Note: the PDK is modified. The flow below ran on IHP SG13G2 with a modified .lib file, in which the cells' delays, pin capacitances and power were randomly rescaled. The results are therefore not those of the original IHP SG13G2. The other PDK files (.lef, .gds, wire RC) are unchanged.

$ cat config.mk
export PLATFORM = ihp-sg13g2
export DESIGN_NAME = uart_rx_hex_display
export DESIGN_NICKNAME = d
export VERILOG_FILES = /design/src/rtl/uart_rx_hex_display.sv
export SDC_FILE = /design/constraint.sdc
export NUM_CORES = 1
export LEC_CHECK = 0
export BUFFER_PORTS_ARGS = -buffer_cell sg13g2_buf_2
export CAP_MARGIN = 20
export CORE_ASPECT_RATIO = 0.5
export CORE_UTILIZATION = 52
export CTS_CLUSTER_DIAMETER = 200
export CTS_CLUSTER_SIZE = 7
export DETAILED_ROUTE_END_ITERATION = 8
export LIB_FILES = /design/modified/sg13g2_stdcell_typ_1p20V_25C.lib
export PLACE_DENSITY = 0.88
export SYNTH_ARGS = -nofsm -noshare
export SYNTH_HDL_FRONTEND = slang
export SYNTH_SLANG_ARGS = --single-unit
$ cat constraint.sdc
create_clock -name i_Clk -period 1.7 [get_ports i_Clk]
set_input_delay 0.34 -clock i_Clk [delete_from_list [all_inputs] [get_ports i_Clk]]
set_output_delay 0.34 -clock i_Clk [all_outputs]
set_load 0.02 [all_outputs]
$ cat src/rtl/uart_rx_hex_display.sv
// uart_rx_hex_display
//   8N1 UART receiver that feeds a NUM_DIGITS-digit hex 7-segment display.
//   Raw mode shifts each received byte in as two digits. ASCII mode
//   (ASCII_MODE=1) shifts in one digit per typed hex character, and CR
//   blanks the display to zero. A stop bit sampled low sets a sticky
//   framing-error flag and the byte is discarded.
// Ports
//   i_Clk        system clock
//   i_Rst_L      async active-low reset (release is synchronised internally)
//   i_UART_RX    serial input, idle high, LSB first
//   i_Clear      sync pulse: zero the display, clear o_Frame_Err
//   o_RX_DV      1-cycle strobe, o_RX_Byte holds a new good byte
//   o_RX_Byte    last good byte
//   o_Frame_Err  sticky framing-error flag
//   o_Segments   digit k at [7k+6:7k] = {A..G}, digit 0 rightmost
module uart_rx_hex_display #(
    parameter int CLKS_PER_BIT   = 217,
    parameter int NUM_DIGITS     = 2,
    parameter int ASCII_MODE     = 0,
    parameter int SEG_ACTIVE_LOW = 1
) (
    input  logic                    i_Clk,
    input  logic                    i_Rst_L,
    input  logic                    i_UART_RX,
    input  logic                    i_Clear,
    output logic                    o_RX_DV,
    output logic [7:0]              o_RX_Byte,
    output logic                    o_Frame_Err,
    output logic [7*NUM_DIGITS-1:0] o_Segments
);

    localparam int DISP_W = 4 * NUM_DIGITS;
    localparam int SEG_W  = 7 * NUM_DIGITS;
    localparam int CNT_W  = $clog2(CLKS_PER_BIT);
    localparam logic [CNT_W-1:0] BIT_LAST  = CNT_W'(CLKS_PER_BIT - 1);
    localparam logic [CNT_W-1:0] HALF_LAST = CNT_W'((CLKS_PER_BIT - 1) / 2);

    typedef enum logic [2:0] {IDLE, START, DATA, STOP, CLEANUP} state_e;

    // Reset synchroniser: asserts immediately, releases on a clock edge.
    logic rst_meta_q, rst_n_q;
    always_ff @(posedge i_Clk or negedge i_Rst_L) begin
        if (!i_Rst_L) begin
            rst_meta_q <= 1'b0;
            rst_n_q    <= 1'b0;
        end else begin
            rst_meta_q <= 1'b1;
            rst_n_q    <= rst_meta_q;
        end
    end

    // RX synchroniser, reset to the idle level so reset never looks like a start bit.
    logic rx_meta_q, rx_sync_q;
    always_ff @(posedge i_Clk or negedge rst_n_q) begin
        if (!rst_n_q) begin
            rx_meta_q <= 1'b1;
            rx_sync_q <= 1'b1;
        end else begin
            rx_meta_q <= i_UART_RX;
            rx_sync_q <= rx_meta_q;
        end
    end

    state_e           state_q, state_d;
    logic [CNT_W-1:0] cnt_q, cnt_d;
    logic [2:0]       idx_q, idx_d;
    logic [7:0]       shift_q, shift_d;
    logic             dv_q, dv_d;
    logic [7:0]       byte_q, byte_d;
    logic             err_q, err_d;
    logic             err_set;
    logic [DISP_W-1:0] disp_q, disp_d;
    logic [SEG_W-1:0]  seg_q, seg_d;

    // FSM state register
    always_ff @(posedge i_Clk or negedge rst_n_q) begin
        if (!rst_n_q) state_q <= IDLE;
        else          state_q <= state_d;
    end

    // FSM next state
    always_comb begin
        state_d = state_q;
        case (state_q)
            IDLE:    if (!rx_sync_q) state_d = START;
            START:   if (cnt_q == HALF_LAST) state_d = rx_sync_q ? IDLE : DATA;
            DATA:    if (cnt_q == BIT_LAST && idx_q == 3'd7) state_d = STOP;
            STOP:    if (cnt_q == BIT_LAST) state_d = CLEANUP;
            CLEANUP: state_d = IDLE;
            default: state_d = IDLE;
        endcase
    end

    // FSM outputs / datapath next values
    always_comb begin
        cnt_d   = cnt_q;
        idx_d   = idx_q;
        shift_d = shift_q;
        dv_d    = 1'b0;
        byte_d  = byte_q;
        err_set = 1'b0;
        case (state_q)
            IDLE: begin
                cnt_d = '0;
                idx_d = '0;
            end
            START: begin
                if (cnt_q == HALF_LAST) begin
                    cnt_d = '0;
                    idx_d = '0;
                end else begin
                    cnt_d = cnt_q + 1'b1;
                end
            end
            DATA: begin
                if (cnt_q == BIT_LAST) begin
                    cnt_d          = '0;
                    shift_d[idx_q] = rx_sync_q;
                    idx_d          = idx_q + 3'd1;
                end else begin
                    cnt_d = cnt_q + 1'b1;
                end
            end
            STOP: begin
                if (cnt_q == BIT_LAST) begin
                    cnt_d = '0;
                    if (rx_sync_q) begin
                        dv_d   = 1'b1;
                        byte_d = shift_q;
                    end else begin
                        err_set = 1'b1;
                    end
                end else begin
                    cnt_d = cnt_q + 1'b1;
                end
            end
            default: cnt_d = '0;
        endcase
    end

    // Frame error set takes priority over a same-cycle clear.
    always_comb begin
        err_d = err_q;
        if (err_set)      err_d = 1'b1;
        else if (i_Clear) err_d = 1'b0;
    end

    // {valid, nibble} for an ASCII hex character
    function automatic logic [4:0] hex_val(input logic [7:0] c);
        logic [7:0] t;
        t = 8'h00;
        if (c >= 8'h30 && c <= 8'h39) begin
            t = c - 8'h30;
            return {1'b1, t[3:0]};
        end
        if (c >= 8'h41 && c <= 8'h46) begin
            t = c - 8'h37;
            return {1'b1, t[3:0]};
        end
        if (c >= 8'h61 && c <= 8'h66) begin
            t = c - 8'h57;
            return {1'b1, t[3:0]};
        end
        return 5'b0_0000;
    endfunction

    // Display register: updated on the DV cycle, clear wins.
    logic [4:0] hv;
    always_comb begin
        disp_d = disp_q;
        hv     = hex_val(byte_q);
        if (dv_q) begin
            if (ASCII_MODE == 0) begin
                disp_d = (disp_q << 8) | DISP_W'(byte_q);
            end else if (hv[4]) begin
                disp_d = (disp_q << 4) | DISP_W'(hv[3:0]);
            end else if (byte_q == 8'h0D) begin
                disp_d = '0;
            end
        end
        if (i_Clear) disp_d = '0;
    end

    function automatic logic [6:0] glyph(input logic [3:0] n);
        case (n)
            4'h0: return 7'h7E;  4'h1: return 7'h30;
            4'h2: return 7'h6D;  4'h3: return 7'h79;
            4'h4: return 7'h33;  4'h5: return 7'h5B;
            4'h6: return 7'h5F;  4'h7: return 7'h70;
            4'h8: return 7'h7F;  4'h9: return 7'h7B;
            4'hA: return 7'h77;  4'hB: return 7'h1F;
            4'hC: return 7'h4E;  4'hD: return 7'h3D;
            4'hE: return 7'h4F;  default: return 7'h47;
        endcase
    endfunction

    always_comb begin
        seg_d = '0;
        for (int k = 0; k < NUM_DIGITS; k++) begin
            seg_d[7*k +: 7] = (SEG_ACTIVE_LOW != 0) ? ~glyph(disp_q[4*k +: 4])
                                                    :  glyph(disp_q[4*k +: 4]);
        end
    end

    // Datapath registers
    always_ff @(posedge i_Clk or negedge rst_n_q) begin
        if (!rst_n_q) begin
            cnt_q   <= '0;
            idx_q   <= '0;
            shift_q <= '0;
            dv_q    <= 1'b0;
            byte_q  <= '0;
            err_q   <= 1'b0;
            disp_q  <= '0;
            seg_q   <= (SEG_ACTIVE_LOW != 0) ? {SEG_W{1'b1}} : {SEG_W{1'b0}};
        end else begin
            cnt_q   <= cnt_d;
            idx_q   <= idx_d;
            shift_q <= shift_d;
            dv_q    <= dv_d;
            byte_q  <= byte_d;
            err_q   <= err_d;
            disp_q  <= disp_d;
            seg_q   <= seg_d;
        end
    end

    assign o_RX_DV     = dv_q;
    assign o_RX_Byte   = byte_q;
    assign o_Frame_Err = err_q;
    assign o_Segments  = seg_q;

endmodule

$ cat ihp-sg13g2_excerpts/config.mk
# Some lines of ihp-sg13g2/config.mk
# A value set with ?= is a default, which the design's own settings replace.
export DONT_USE_CELLS += \
sg13g2_lgcp_1 \
sg13g2_sighold \
sg13g2_slgcp_1 \
sg13g2_dfrbp_2
export CORE_MARGIN ?= 17.5
export PLACE_DENSITY ?= 0.65
export MIN_ROUTING_LAYER    ?= Metal2
export MAX_ROUTING_LAYER    ?= Metal5
$ cat ihp-sg13g2_excerpts/tech.lef
# Some lines of ihp-sg13g2/lef/sg13g2_tech.lef
LAYER Metal1
  TYPE ROUTING ;
  DIRECTION HORIZONTAL ;
  PITCH 0.42 ;
  WIDTH 0.16 ;
END Metal1
LAYER Metal2
  TYPE ROUTING ;
  DIRECTION VERTICAL ;
  PITCH 0.48 ;
  WIDTH 0.20 ;
END Metal2
LAYER Metal3
  TYPE ROUTING ;
  DIRECTION HORIZONTAL ;
  PITCH 0.42 ;
  WIDTH 0.20 ;
END Metal3
LAYER Metal4
  TYPE ROUTING ;
  DIRECTION VERTICAL ;
  PITCH 0.48 ;
  WIDTH 0.20 ;
END Metal4
LAYER Metal5
  TYPE ROUTING ;
  DIRECTION HORIZONTAL ;
  PITCH 0.42 ;
  WIDTH 0.20 ;
END Metal5
# Some lines of ihp-sg13g2/lef/sg13g2_stdcell.lef
SITE CoreSite
  CLASS CORE ;
  SIZE 0.48 BY 3.78 ;
END CoreSite
$ cat ihp-sg13g2_excerpts/setRC.tcl
# Some lines of ihp-sg13g2/setRC.tcl
# kohm/um and pF/um, for estimates until the routed wires are extracted.
set_layer_rc -layer Metal2 -resistance 2.53519E-03 -capacitance 1.69121E-04
set_layer_rc -layer Metal3 -resistance 1.54329E-03 -capacitance 1.82832E-04
set_layer_rc -layer Metal4 -resistance 6.31424E-04 -capacitance 1.66454E-04
set_layer_rc -layer Metal5 -resistance 6.84051E-04 -capacitance 8.57431E-05
set_wire_rc -signal -resistance 2.07259E-03 -capacitance 1.73072E-04
set_wire_rc -clock -resistance 2.48603E-03 -capacitance 1.44812E-04
$ cat ihp-sg13g2_excerpts/modified/cells.lib
/* modified .lib: these are not the original PDK's values */
/* An excerpt, not the whole library; the values are the modified ones that the flow read. Cells:
   for some kinds of gate, the type with the most instances after synthesis. It also covers part of
   the worst setup path after layout. Some of that path's arcs have their delay table, with only the
   index points near the path's slews and loads. Of an arc's conditions, only those that set its
   delay on the path are kept. Further tables are examples, with their first few index points only.
   Everything else is left out. */
/* /design/modified/sg13g2_stdcell_typ_1p20V_25C.lib (modified) */
library (sg13g2_stdcell_typ_1p20V_25C) {
  delay_model : table_lookup;
  capacitive_load_unit (1,pf);
  leakage_power_unit : "1pW";
  time_unit : "1ns";
  voltage_unit : "1V";
  nom_voltage : 1.2;
  power_lut_template (POWER_7x7ds1) {
    variable_1 : input_transition_time;
    variable_2 : total_output_net_capacitance;
  }
  lu_table_template (TIMING_DELAY_7x7ds1) {
    variable_1 : input_net_transition;
    variable_2 : total_output_net_capacitance;
  }
  power_lut_template (passive_POWER_7x1ds1) {
    variable_1 : input_transition_time;
  }
  cell (sg13g2_a21oi_1) {
    area : 9.072;
    cell_leakage_power : 106.464;
    pin (Y) {
      direction : "output";
      function : "!((A1*A2)+B1)";
      timing () {
        related_pin : "A1";
        timing_sense : negative_unate;
        timing_type : combinational;
        cell_rise (TIMING_DELAY_7x7ds1) {
          index_1 ("0.0186, 0.0966");
          index_2 ("0.001, 0.0234");
          values ( \
            "0.0670816, 0.255545", \
            "0.103886, 0.301962" \
          );
        }
      }
    }
    pin (A1) {
      direction : "input";
      capacitance : 0.00373726;
    }
    pin (A2) {
      direction : "input";
      capacitance : 0.00378137;
    }
    pin (B1) {
      direction : "input";
      capacitance : 0.00356908;
    }
  }
  cell (sg13g2_and2_1) {
    area : 9.072;
    cell_leakage_power : 191.278;
    pin (X) {
      direction : "output";
      function : "(A*B)";
    }
    pin (A) {
      direction : "input";
      capacitance : 0.00335618;
    }
    pin (B) {
      direction : "input";
      capacitance : 0.00334768;
    }
  }
  cell (sg13g2_and2_2) {
    area : 10.8864;
    pin (X) {
      direction : "output";
      function : "(A*B)";
      timing () {
        related_pin : "B";
        timing_sense : positive_unate;
        timing_type : combinational;
        cell_rise (TIMING_DELAY_7x7ds1) {
          index_1 ("0.0966, 0.174");
          index_2 ("0.001, 0.0468, 0.078");
          values ( \
            "0.199177, 0.329556, 0.402733", \
            "0.240049, 0.373342, 0.446601" \
          );
        }
      }
    }
    pin (A) {
      direction : "input";
      capacitance : 0.003351;
    }
    pin (B) {
      direction : "input";
      capacitance : 0.00337025;
    }
  }
  cell (sg13g2_buf_1) {
    area : 7.2576;
    cell_leakage_power : 103.698;
    pin (X) {
      direction : "output";
      function : "A";
      timing () {
        related_pin : "A";
        timing_sense : positive_unate;
        timing_type : combinational;
        cell_rise (TIMING_DELAY_7x7ds1) {
          index_1 ("0.0186, 0.0966");
          index_2 ("0.001, 0.0234, 0.039");
          values ( \
            "0.0492039, 0.114162, 0.157302", \
            "0.0821446, 0.147736, 0.190946" \
          );
        }
      }
    }
    pin (A) {
      direction : "input";
      capacitance : 0.00221812;
    }
  }
  cell (sg13g2_dfrbpq_1) {
    area : 48.9888;
    cell_leakage_power : 566.673;
    pin (Q) {
      direction : "output";
      function : "IQ";
      timing () {
        related_pin : "CLK";
        timing_sense : non_unate;
        timing_type : rising_edge;
        cell_rise (TIMING_DELAY_7x7ds1) {
          index_1 ("0.0186, 0.0966");
          index_2 ("0.0234, 0.039");
          values ( \
            "0.316825, 0.378767", \
            "0.371374, 0.433482" \
          );
        }
      }
    }
    pin (CLK) {
      direction : "input";
      capacitance : 0.00246502;
      internal_power () {
        rise_power (passive_POWER_7x1ds1) {
          index_1 ("0.0186, 0.0966");
          values ( \
            "0.0113782, 0.0109803" \
          );
        }
      }
    }
    pin (D) {
      direction : "input";
      capacitance : 0.00126346;
    }
    pin (RESET_B) {
      direction : "input";
      capacitance : 0.00452713;
    }
    ff (IQ,IQN) {
      clear : "RESET_B'";
      clocked_on : "CLK";
      next_state : "D";
    }
  }
  cell (sg13g2_inv_1) {
    area : 5.4432;
    cell_leakage_power : 61.7431;
    pin (Y) {
      direction : "output";
      function : "!(A)";
      timing () {
        related_pin : "A";
        timing_sense : negative_unate;
        timing_type : combinational;
        cell_rise (TIMING_DELAY_7x7ds1) {
          index_1 ("0.0186, 0.0966, 0.174");
          index_2 ("0.001, 0.0234");
          values ( \
            "0.0283793, 0.117158", \
            "0.0549701, 0.175783", \
            "0.0682538, 0.222221" \
          );
        }
      }
    }
    pin (A) {
      direction : "input";
      capacitance : 0.00312552;
    }
  }
  cell (sg13g2_mux2_1) {
    area : 18.144;
    cell_leakage_power : 288.217;
    pin (X) {
      direction : "output";
      function : "(!S*A0)+(S*A1)";
      timing () {
        related_pin : "A0";
        timing_sense : positive_unate;
        timing_type : combinational;
        cell_rise (TIMING_DELAY_7x7ds1) {
          index_1 ("0.0186, 0.0966");
          index_2 ("0.001, 0.0234, 0.039");
          values ( \
            "0.0948702, 0.179673, 0.232977", \
            "0.137516, 0.222718, 0.276138" \
          );
        }
      }
      internal_power () {
        related_pin : "S";
        rise_power (POWER_7x7ds1) {
          index_1 ("0.0186, 0.0966");
          index_2 ("0.001, 0.0234");
          values ( \
            "0.00889523, 0.00926822", \
            "0.00880572, 0.0091598" \
          );
        }
      }
    }
    pin (A0) {
      direction : "input";
      capacitance : 0.00236347;
    }
    pin (A1) {
      direction : "input";
      capacitance : 0.00245192;
    }
    pin (S) {
      direction : "input";
      capacitance : 0.00429276;
    }
  }
  cell (sg13g2_nand2_1) {
    area : 7.2576;
    cell_leakage_power : 81.2456;
    pin (Y) {
      direction : "output";
      function : "!(A*B)";
    }
    pin (A) {
      direction : "input";
      capacitance : 0.00303023;
    }
    pin (B) {
      direction : "input";
      capacitance : 0.00312703;
    }
  }
  cell (sg13g2_nand3_1) {
    area : 9.072;
    pin (Y) {
      direction : "output";
      function : "!(A*B*C)";
      timing () {
        related_pin : "C";
        timing_sense : negative_unate;
        timing_type : combinational;
        cell_fall (TIMING_DELAY_7x7ds1) {
          index_1 ("0.0186, 0.0966");
          index_2 ("0.001, 0.0234");
          values ( \
            "0.0862982, 0.290695", \
            "0.125168, 0.337882" \
          );
        }
      }
    }
    pin (A) {
      direction : "input";
      capacitance : 0.00302376;
    }
    pin (B) {
      direction : "input";
      capacitance : 0.00315996;
    }
    pin (C) {
      direction : "input";
      capacitance : 0.00312813;
    }
  }
  cell (sg13g2_nor2_1) {
    area : 7.2576;
    cell_leakage_power : 73.8019;
    pin (Y) {
      direction : "output";
      function : "!(A+B)";
      internal_power () {
        related_pin : "B";
        rise_power (POWER_7x7ds1) {
          index_1 ("0.0186, 0.0966, 0.174");
          index_2 ("0.001, 0.0234, 0.039");
          values ( \
            "0.00246908, 0.0029309, 0.00293367", \
            "0.00237688, 0.00265092, 0.00269018", \
            "0.0025472, 0.00262647, 0.00264752" \
          );
        }
      }
    }
    pin (A) {
      direction : "input";
      capacitance : 0.00337515;
    }
    pin (B) {
      direction : "input";
      capacitance : 0.00324016;
    }
  }
  cell (sg13g2_nor3_1) {
    area : 9.072;
    pin (Y) {
      direction : "output";
      function : "!(A+B+C)";
      timing () {
        related_pin : "C";
        timing_sense : negative_unate;
        timing_type : combinational;
        cell_rise (TIMING_DELAY_7x7ds1) {
          index_1 ("0.0966, 0.174, 0.3294");
          index_2 ("0.001, 0.0234");
          values ( \
            "0.0775302, 0.27676", \
            "0.0935058, 0.306178", \
            "0.115847, 0.364197" \
          );
        }
      }
    }
    pin (A) {
      direction : "input";
      capacitance : 0.00334219;
    }
    pin (B) {
      direction : "input";
      capacitance : 0.00335471;
    }
    pin (C) {
      direction : "input";
      capacitance : 0.00321762;
    }
  }
  cell (sg13g2_o21ai_1) {
    area : 9.072;
    cell_leakage_power : 145.636;
    pin (Y) {
      direction : "output";
      function : "!((A1+A2)*B1)";
      timing () {
        related_pin : "A1";
        timing_sense : negative_unate;
        timing_type : combinational;
        cell_rise (TIMING_DELAY_7x7ds1) {
          index_1 ("0.0186, 0.0966");
          index_2 ("0.001, 0.0234");
          values ( \
            "0.0588205, 0.196792", \
            "0.0839065, 0.225308" \
          );
        }
      }
    }
    pin (A1) {
      direction : "input";
      capacitance : 0.00306811;
    }
    pin (A2) {
      direction : "input";
      capacitance : 0.00303995;
    }
    pin (B1) {
      direction : "input";
      capacitance : 0.00292076;
    }
  }
  cell (sg13g2_or2_1) {
    area : 9.072;
    cell_leakage_power : 163.151;
    pin (X) {
      direction : "output";
      function : "(A+B)";
      timing () {
        related_pin : "A";
        timing_sense : positive_unate;
        timing_type : combinational;
        cell_rise (TIMING_DELAY_7x7ds1) {
          index_1 ("0.0186, 0.0966, 0.174");
          index_2 ("0.001, 0.0234");
          values ( \
            "0.0817317, 0.177394", \
            "0.135619, 0.232041", \
            "0.170371, 0.268053" \
          );
        }
      }
    }
    pin (A) {
      direction : "input";
      capacitance : 0.00259219;
    }
    pin (B) {
      direction : "input";
      capacitance : 0.00241198;
    }
  }
  cell (sg13g2_tiehi) {
    area : 7.2576;
    cell_leakage_power : 67.3567;
    pin (L_HI) {
      direction : "output";
      function : "1";
    }
  }
  cell (sg13g2_xnor2_1) {
    area : 14.5152;
    cell_leakage_power : 268.778;
    pin (Y) {
      direction : "output";
      function : "!(A^B)";
    }
    pin (A) {
      direction : "input";
      capacitance : 0.00618397;
    }
    pin (B) {
      direction : "input";
      capacitance : 0.00559714;
    }
  }
  cell (sg13g2_xor2_1) {
    area : 14.5152;
    pin (X) {
      direction : "output";
      function : "(A^B)";
      timing () {
        related_pin : "B";
        timing_sense : positive_unate;
        timing_type : combinational;
        when : "!A";
        cell_fall (TIMING_DELAY_7x7ds1) {
          index_1 ("0.0186, 0.0966, 0.174");
          index_2 ("0.001, 0.0234");
          values ( \
            "0.116589, 0.204301", \
            "0.161536, 0.251329", \
            "0.192144, 0.284196" \
          );
        }
      }
    }
    pin (A) {
      direction : "input";
      capacitance : 0.0063198;
    }
    pin (B) {
      direction : "input";
      capacitance : 0.00564917;
    }
  }
}
# results with the modified .lib
# ---- Use of the excerpt's cells after synthesis
# cell count area_um2
set synth_cell_usage {}
lappend synth_cell_usage {dfrbpq_1 58 2841.4}
lappend synth_cell_usage {inv_1 25 136.1}
lappend synth_cell_usage {nor2_1 22 159.7}
lappend synth_cell_usage {nand2_1 18 130.6}
lappend synth_cell_usage {mux2_1 16 290.3}
lappend synth_cell_usage {a21oi_1 16 145.2}
lappend synth_cell_usage {o21ai_1 15 136.1}
lappend synth_cell_usage {nand3_1 12 108.9}
lappend synth_cell_usage {buf_1 11 79.8}
lappend synth_cell_usage {and2_1 9 81.6}
lappend synth_cell_usage {nor3_1 7 63.5}
lappend synth_cell_usage {xnor2_1 6 87.1}
lappend synth_cell_usage {or2_1 3 27.2}
lappend synth_cell_usage {xor2_1 2 29.0}
lappend synth_cell_usage {and2_2 2 21.8}
lappend synth_cell_usage {tiehi 1 7.3}
lappend synth_cell_usage {{other types (14)} 50 553.0}
lappend synth_cell_usage {{all cells} 273 4898.5}

# ---- Cell delays on the worst setup path of the routed design
# Loads are pin plus wire capacitance. Wire resistance can move a delay away from a plain table lookup.
dict set report layout_launch {
  path_kind {register -> register}
  launch_clk_at_ns 0.3201
}
# cell pins edges input_wire_delay_ns input_slew_ns fanout output_load_pF cell_delay_ns
set layout_path_arcs {}
lappend layout_path_arcs {dfrbpq_1 CLK->Q rise->rise 0.0000 0.0304 6 0.0265 0.3374}
lappend layout_path_arcs {and4_1 B->X rise->rise 0.0001 0.1621 2 0.0081 0.3380}
lappend layout_path_arcs {and2_2 B->X rise->rise 0.0001 0.0968 3 0.0136 0.2352}
lappend layout_path_arcs {nand3_1 C->Y rise->fall 0.0000 0.0800 1 0.0063 0.1666}
lappend layout_path_arcs {xor2_1 B->X fall->fall 0.0000 0.1478 1 0.0050 0.1981}
lappend layout_path_arcs {nor3_1 C->Y fall->rise 0.0000 0.1007 1 0.0032 0.0978}
dict set report layout_capture {
  t_arrival_ns 1.6935
  required_ns 1.8246
  setup_slack_ns 0.1311
}

# results with the modified .lib
==> results.sh <==
export IMPL_cp_arrival_ns=1.69
export IMPL_die_y_um=104
export IMPL_avgViaCountPerCell=6.10
export IMPL_crit_chain="and4_1 -> and2_2 -> nand3_1 -> xor2_1 -> nor3_1"
export IMPL_period_minus_slack_ns=1.57
export IMPL_clock_fmax_mhz=637
export IMPL_synth_common_cells="dfrbpq_1 (58), inv_1 (25), nor2_1 (22), nand2_1 (18)"
export IMPL_start_util_pct=55.7
export IMPL_cts_buffers_inserted=17
export IMPL_path_clk_slew_ns=0.03
export IMPL_p_leak_nw=253
export IMPL_rows=17
export IMPL_yosysMostFrequentCell="dfrbpq_1"
export IMPL_grt_pass1_vias=2071
export IMPL_critical_path_top_delay_family="simple AND/OR/NAND/NOR gates"
export IMPL_ys_flop_type="dfrbpq_1"
export IMPL_setup_ws_ns=0.131
export IMPL_drive_above_1_share_pct=17.5
export IMPL_tightest_slew_ns=0.248
export IMPL_port_buffers=27
export IMPL_yosys_top_cells_area="dfrbpq_1 (58%), mux2_1 (5.9%), nor2_1 (3.3%)"
export IMPL_worstSkewPairLatency_ns=0.32
export IMPL_endpoint_kind="flop"
export IMPL_synth_top_area_share_pct=58.0
export IMPL_slew_headroom_pct=90.1
export IMPL_slew_viol_final=0
export IMPL_n_tap_cell=0
export IMPL_finalPower_w=0.00327
export IMPL_root_buffer="buf_4"
export IMPL_critPathMaxFanout=6
export IMPL_syn_to_final_growth_pct=18.0
export IMPL_place_area_um2=5250
export IMPL_dr_pass1_iters=4
export IMPL_clockBufferDepth=2
export IMPL_grt_antenna_before_repair=0
export IMPL_cp_required_ns=1.82
export IMPL_antenna_cells=0
export IMPL_startpoint_type="flop"
export IMPL_syn_inst=273
export IMPL_criticalPathCategory="reg2reg"
export IMPL_layout_nets=339
export IMPL_dp_hpwl_um=5490
export IMPL_syn_area_per_cell_um2=17.9
export IMPL_place_ws_ns=0.117
export IMPL_setup_viol=0
export IMPL_drv_fanout=1
export IMPL_core_area_um2=8790
export IMPL_ys_ff_latch=58
export IMPL_skew_ns=0.00599
export IMPL_place_congestion=0.482
export IMPL_first_iter_violations=173
export IMPL_drc=0
export IMPL_ys_seq_area_share_pct=58.0
export IMPL_period_share_pct=92.3
export IMPL_ctsHoldBuffers=0
export IMPL_post_route_cell_area_um2=5780
export IMPL_whs_ns=0.151
export IMPL_crit_buf_inv=0
export IMPL_grt_first_pass_wirelength_um=12500
export IMPL_powerDensity_nw_per_um2=565
export IMPL_violations="fanout limit"
export IMPL_htreeDepth=4
export IMPL_drt_wirelength_per_cell_um=21.4
export IMPL_overflow=0
export IMPL_outcome="complete, but fails checks"
export IMPL_hold_viol_final=0
export IMPL_yosysTopAreaCell="dfrbpq_1"
export IMPL_clock_sinks=58
export IMPL_syn_cell_area_um2=4900
export IMPL_vdd_drop_max_mv=3.13
export IMPL_synth_nets=277
export IMPL_ant_nets=0
export IMPL_drt_total_wl_um=7460
export IMPL_die_x_um=172
export IMPL_dieArea_um2=17900
export IMPL_fin_setup_tns_ns=0
export IMPL_dr_total_vias=2122
export IMPL_max_cap_violations=0
export IMPL_grt_util_all_layers_pct=6.14
export IMPL_cts_tree="built"
export IMPL_hold_class="in2reg"
export IMPL_yosysUniqueCellTypes=30
export IMPL_io_pins=28
export IMPL_ys_warn_count=1
export IMPL_slowest_stage="dfrbpq_1"
export IMPL_grt_max_degree=17
export IMPL_critPathMaxStageDelay_ns=0.34
-- state kept, by name, summed over array words and instances (netlist names) --
register,cells
cnt_q,8
disp_q,8
idx_q,3
o_Frame_Err,1
o_RX_Byte,8
o_RX_DV,1
o_Segments,14
rst_meta_q,1
rst_n_q,1
rx_meta_q,1
rx_sync_q,1
shift_q,8
state_q,3
-- area by class of cell --
type,instances,area [um2]
clock buffer,32,512
fill,408,3010
inverter,25,136
multi-input combinational,176,1810
sequential,58,2840
tie,1,7.26
timing repair buffer,56,475
-- worst register-to-register path: stages, from the launching register on --
cell      delay, ns
dfrbpq_1       0.34
and4_1         0.34
and2_2         0.24
nand3_1        0.17
xor2_1         0.20
nor3_1         0.10
-- power by group --
| part | switching (W) | internal, W |
|---|---|---|
| combinational | 0.0000823 | 0.0000635 |
| clock | 0.000389 | 0.000782 |
| sequential | 0.0000369 | 0.00191 |
-- worst paths after layout --
| path | from | end | slack (ns) | cells after the start |
|---|---|---|---|---|
| worst max-delay path | cnt_q[0]$_DFF_PN0_ | cnt_q[7]$_DFF_PN0_ | 0.13 | 5 |
| worst min register to register | rx_meta_q$_DFF_PN1_ | rx_sync_q$_DFF_PN1_ | 0.28 | 0 |
| min in group asynchronous | i_Rst_L | rst_n_q$_DFF_PN0_ | 0.23 | 1 |
| worst min-delay path | i_UART_RX | rx_meta_q$_DFF_PN1_ | 0.15 | 2 |
| worst max register to register | cnt_q[0]$_DFF_PN0_ | cnt_q[7]$_DFF_PN0_ | 0.13 | 5 |
| max in group asynchronous | rst_n_q$_DFF_PN0_ | o_Segments[0]$_DFF_PN1_ | 0.77 | 2 |
-- layout by cell type, fill, tap and decap left out, types with 10 or more instances in the layout --
| cell | Yosys | routed |
|---|---|---|
| a21oi_1 | 16 | 16 |
| buf_1 | 11 | 35 |
| o21ai_1 | 15 | 15 |
| nand2_1 | 18 | 18 |
| nor2_1 | 22 | 22 |
| dfrbpq_1 | 58 | 57 |
| nand3_1 | 12 | 12 |
| nand2b_1 | 13 | 13 |
| inv_1 | 25 | 25 |
| buf_8 | 0 | 17 |
| buf_2 | 0 | 35 |
| mux2_1 | 16 | 16 |
| a22oi_1 | 10 | 10 |
-- repair_timing --
item	CTS	global route
setup buffers	0	2
setup endpoints to repair	0	15
resized for setup	0	1
-- cells by family after synthesis --
kind of cell           Yosys count  synth area share (%)
AND/OR/NAND/NOR                106                  19.2
flip-flops                      58                  58.0
multiplexers                    16                  5.93
other                            1                 0.148
XOR/XNOR                         8                  2.37
buffers and inverters           38                  5.00
AO/OA/AOI/OAI                   46                  9.33
-- per-layer routing --
metal / GRT usage [%] / up-vias / wire length (um)
Metal5: 0 / - / 0
Metal4: 0.382 / 0 / 441
Metal3: 8.09 / 90 / 2770
Metal2: 17.2 / 936 / 4250
Metal1: - / 1096 / -
-- per-stage QoR --
step | util, % | instances
4_1_cts | 65.6 | 346
3_5_place_dp | 59.7 | 314
6_report | 65.7 | 348
5_1_grt | 65.7 | 348
2_1_floorplan | - | 273
3_3_place_gp | 59.7 | 314
Note: power is estimated with default switching activity, not from simulation.
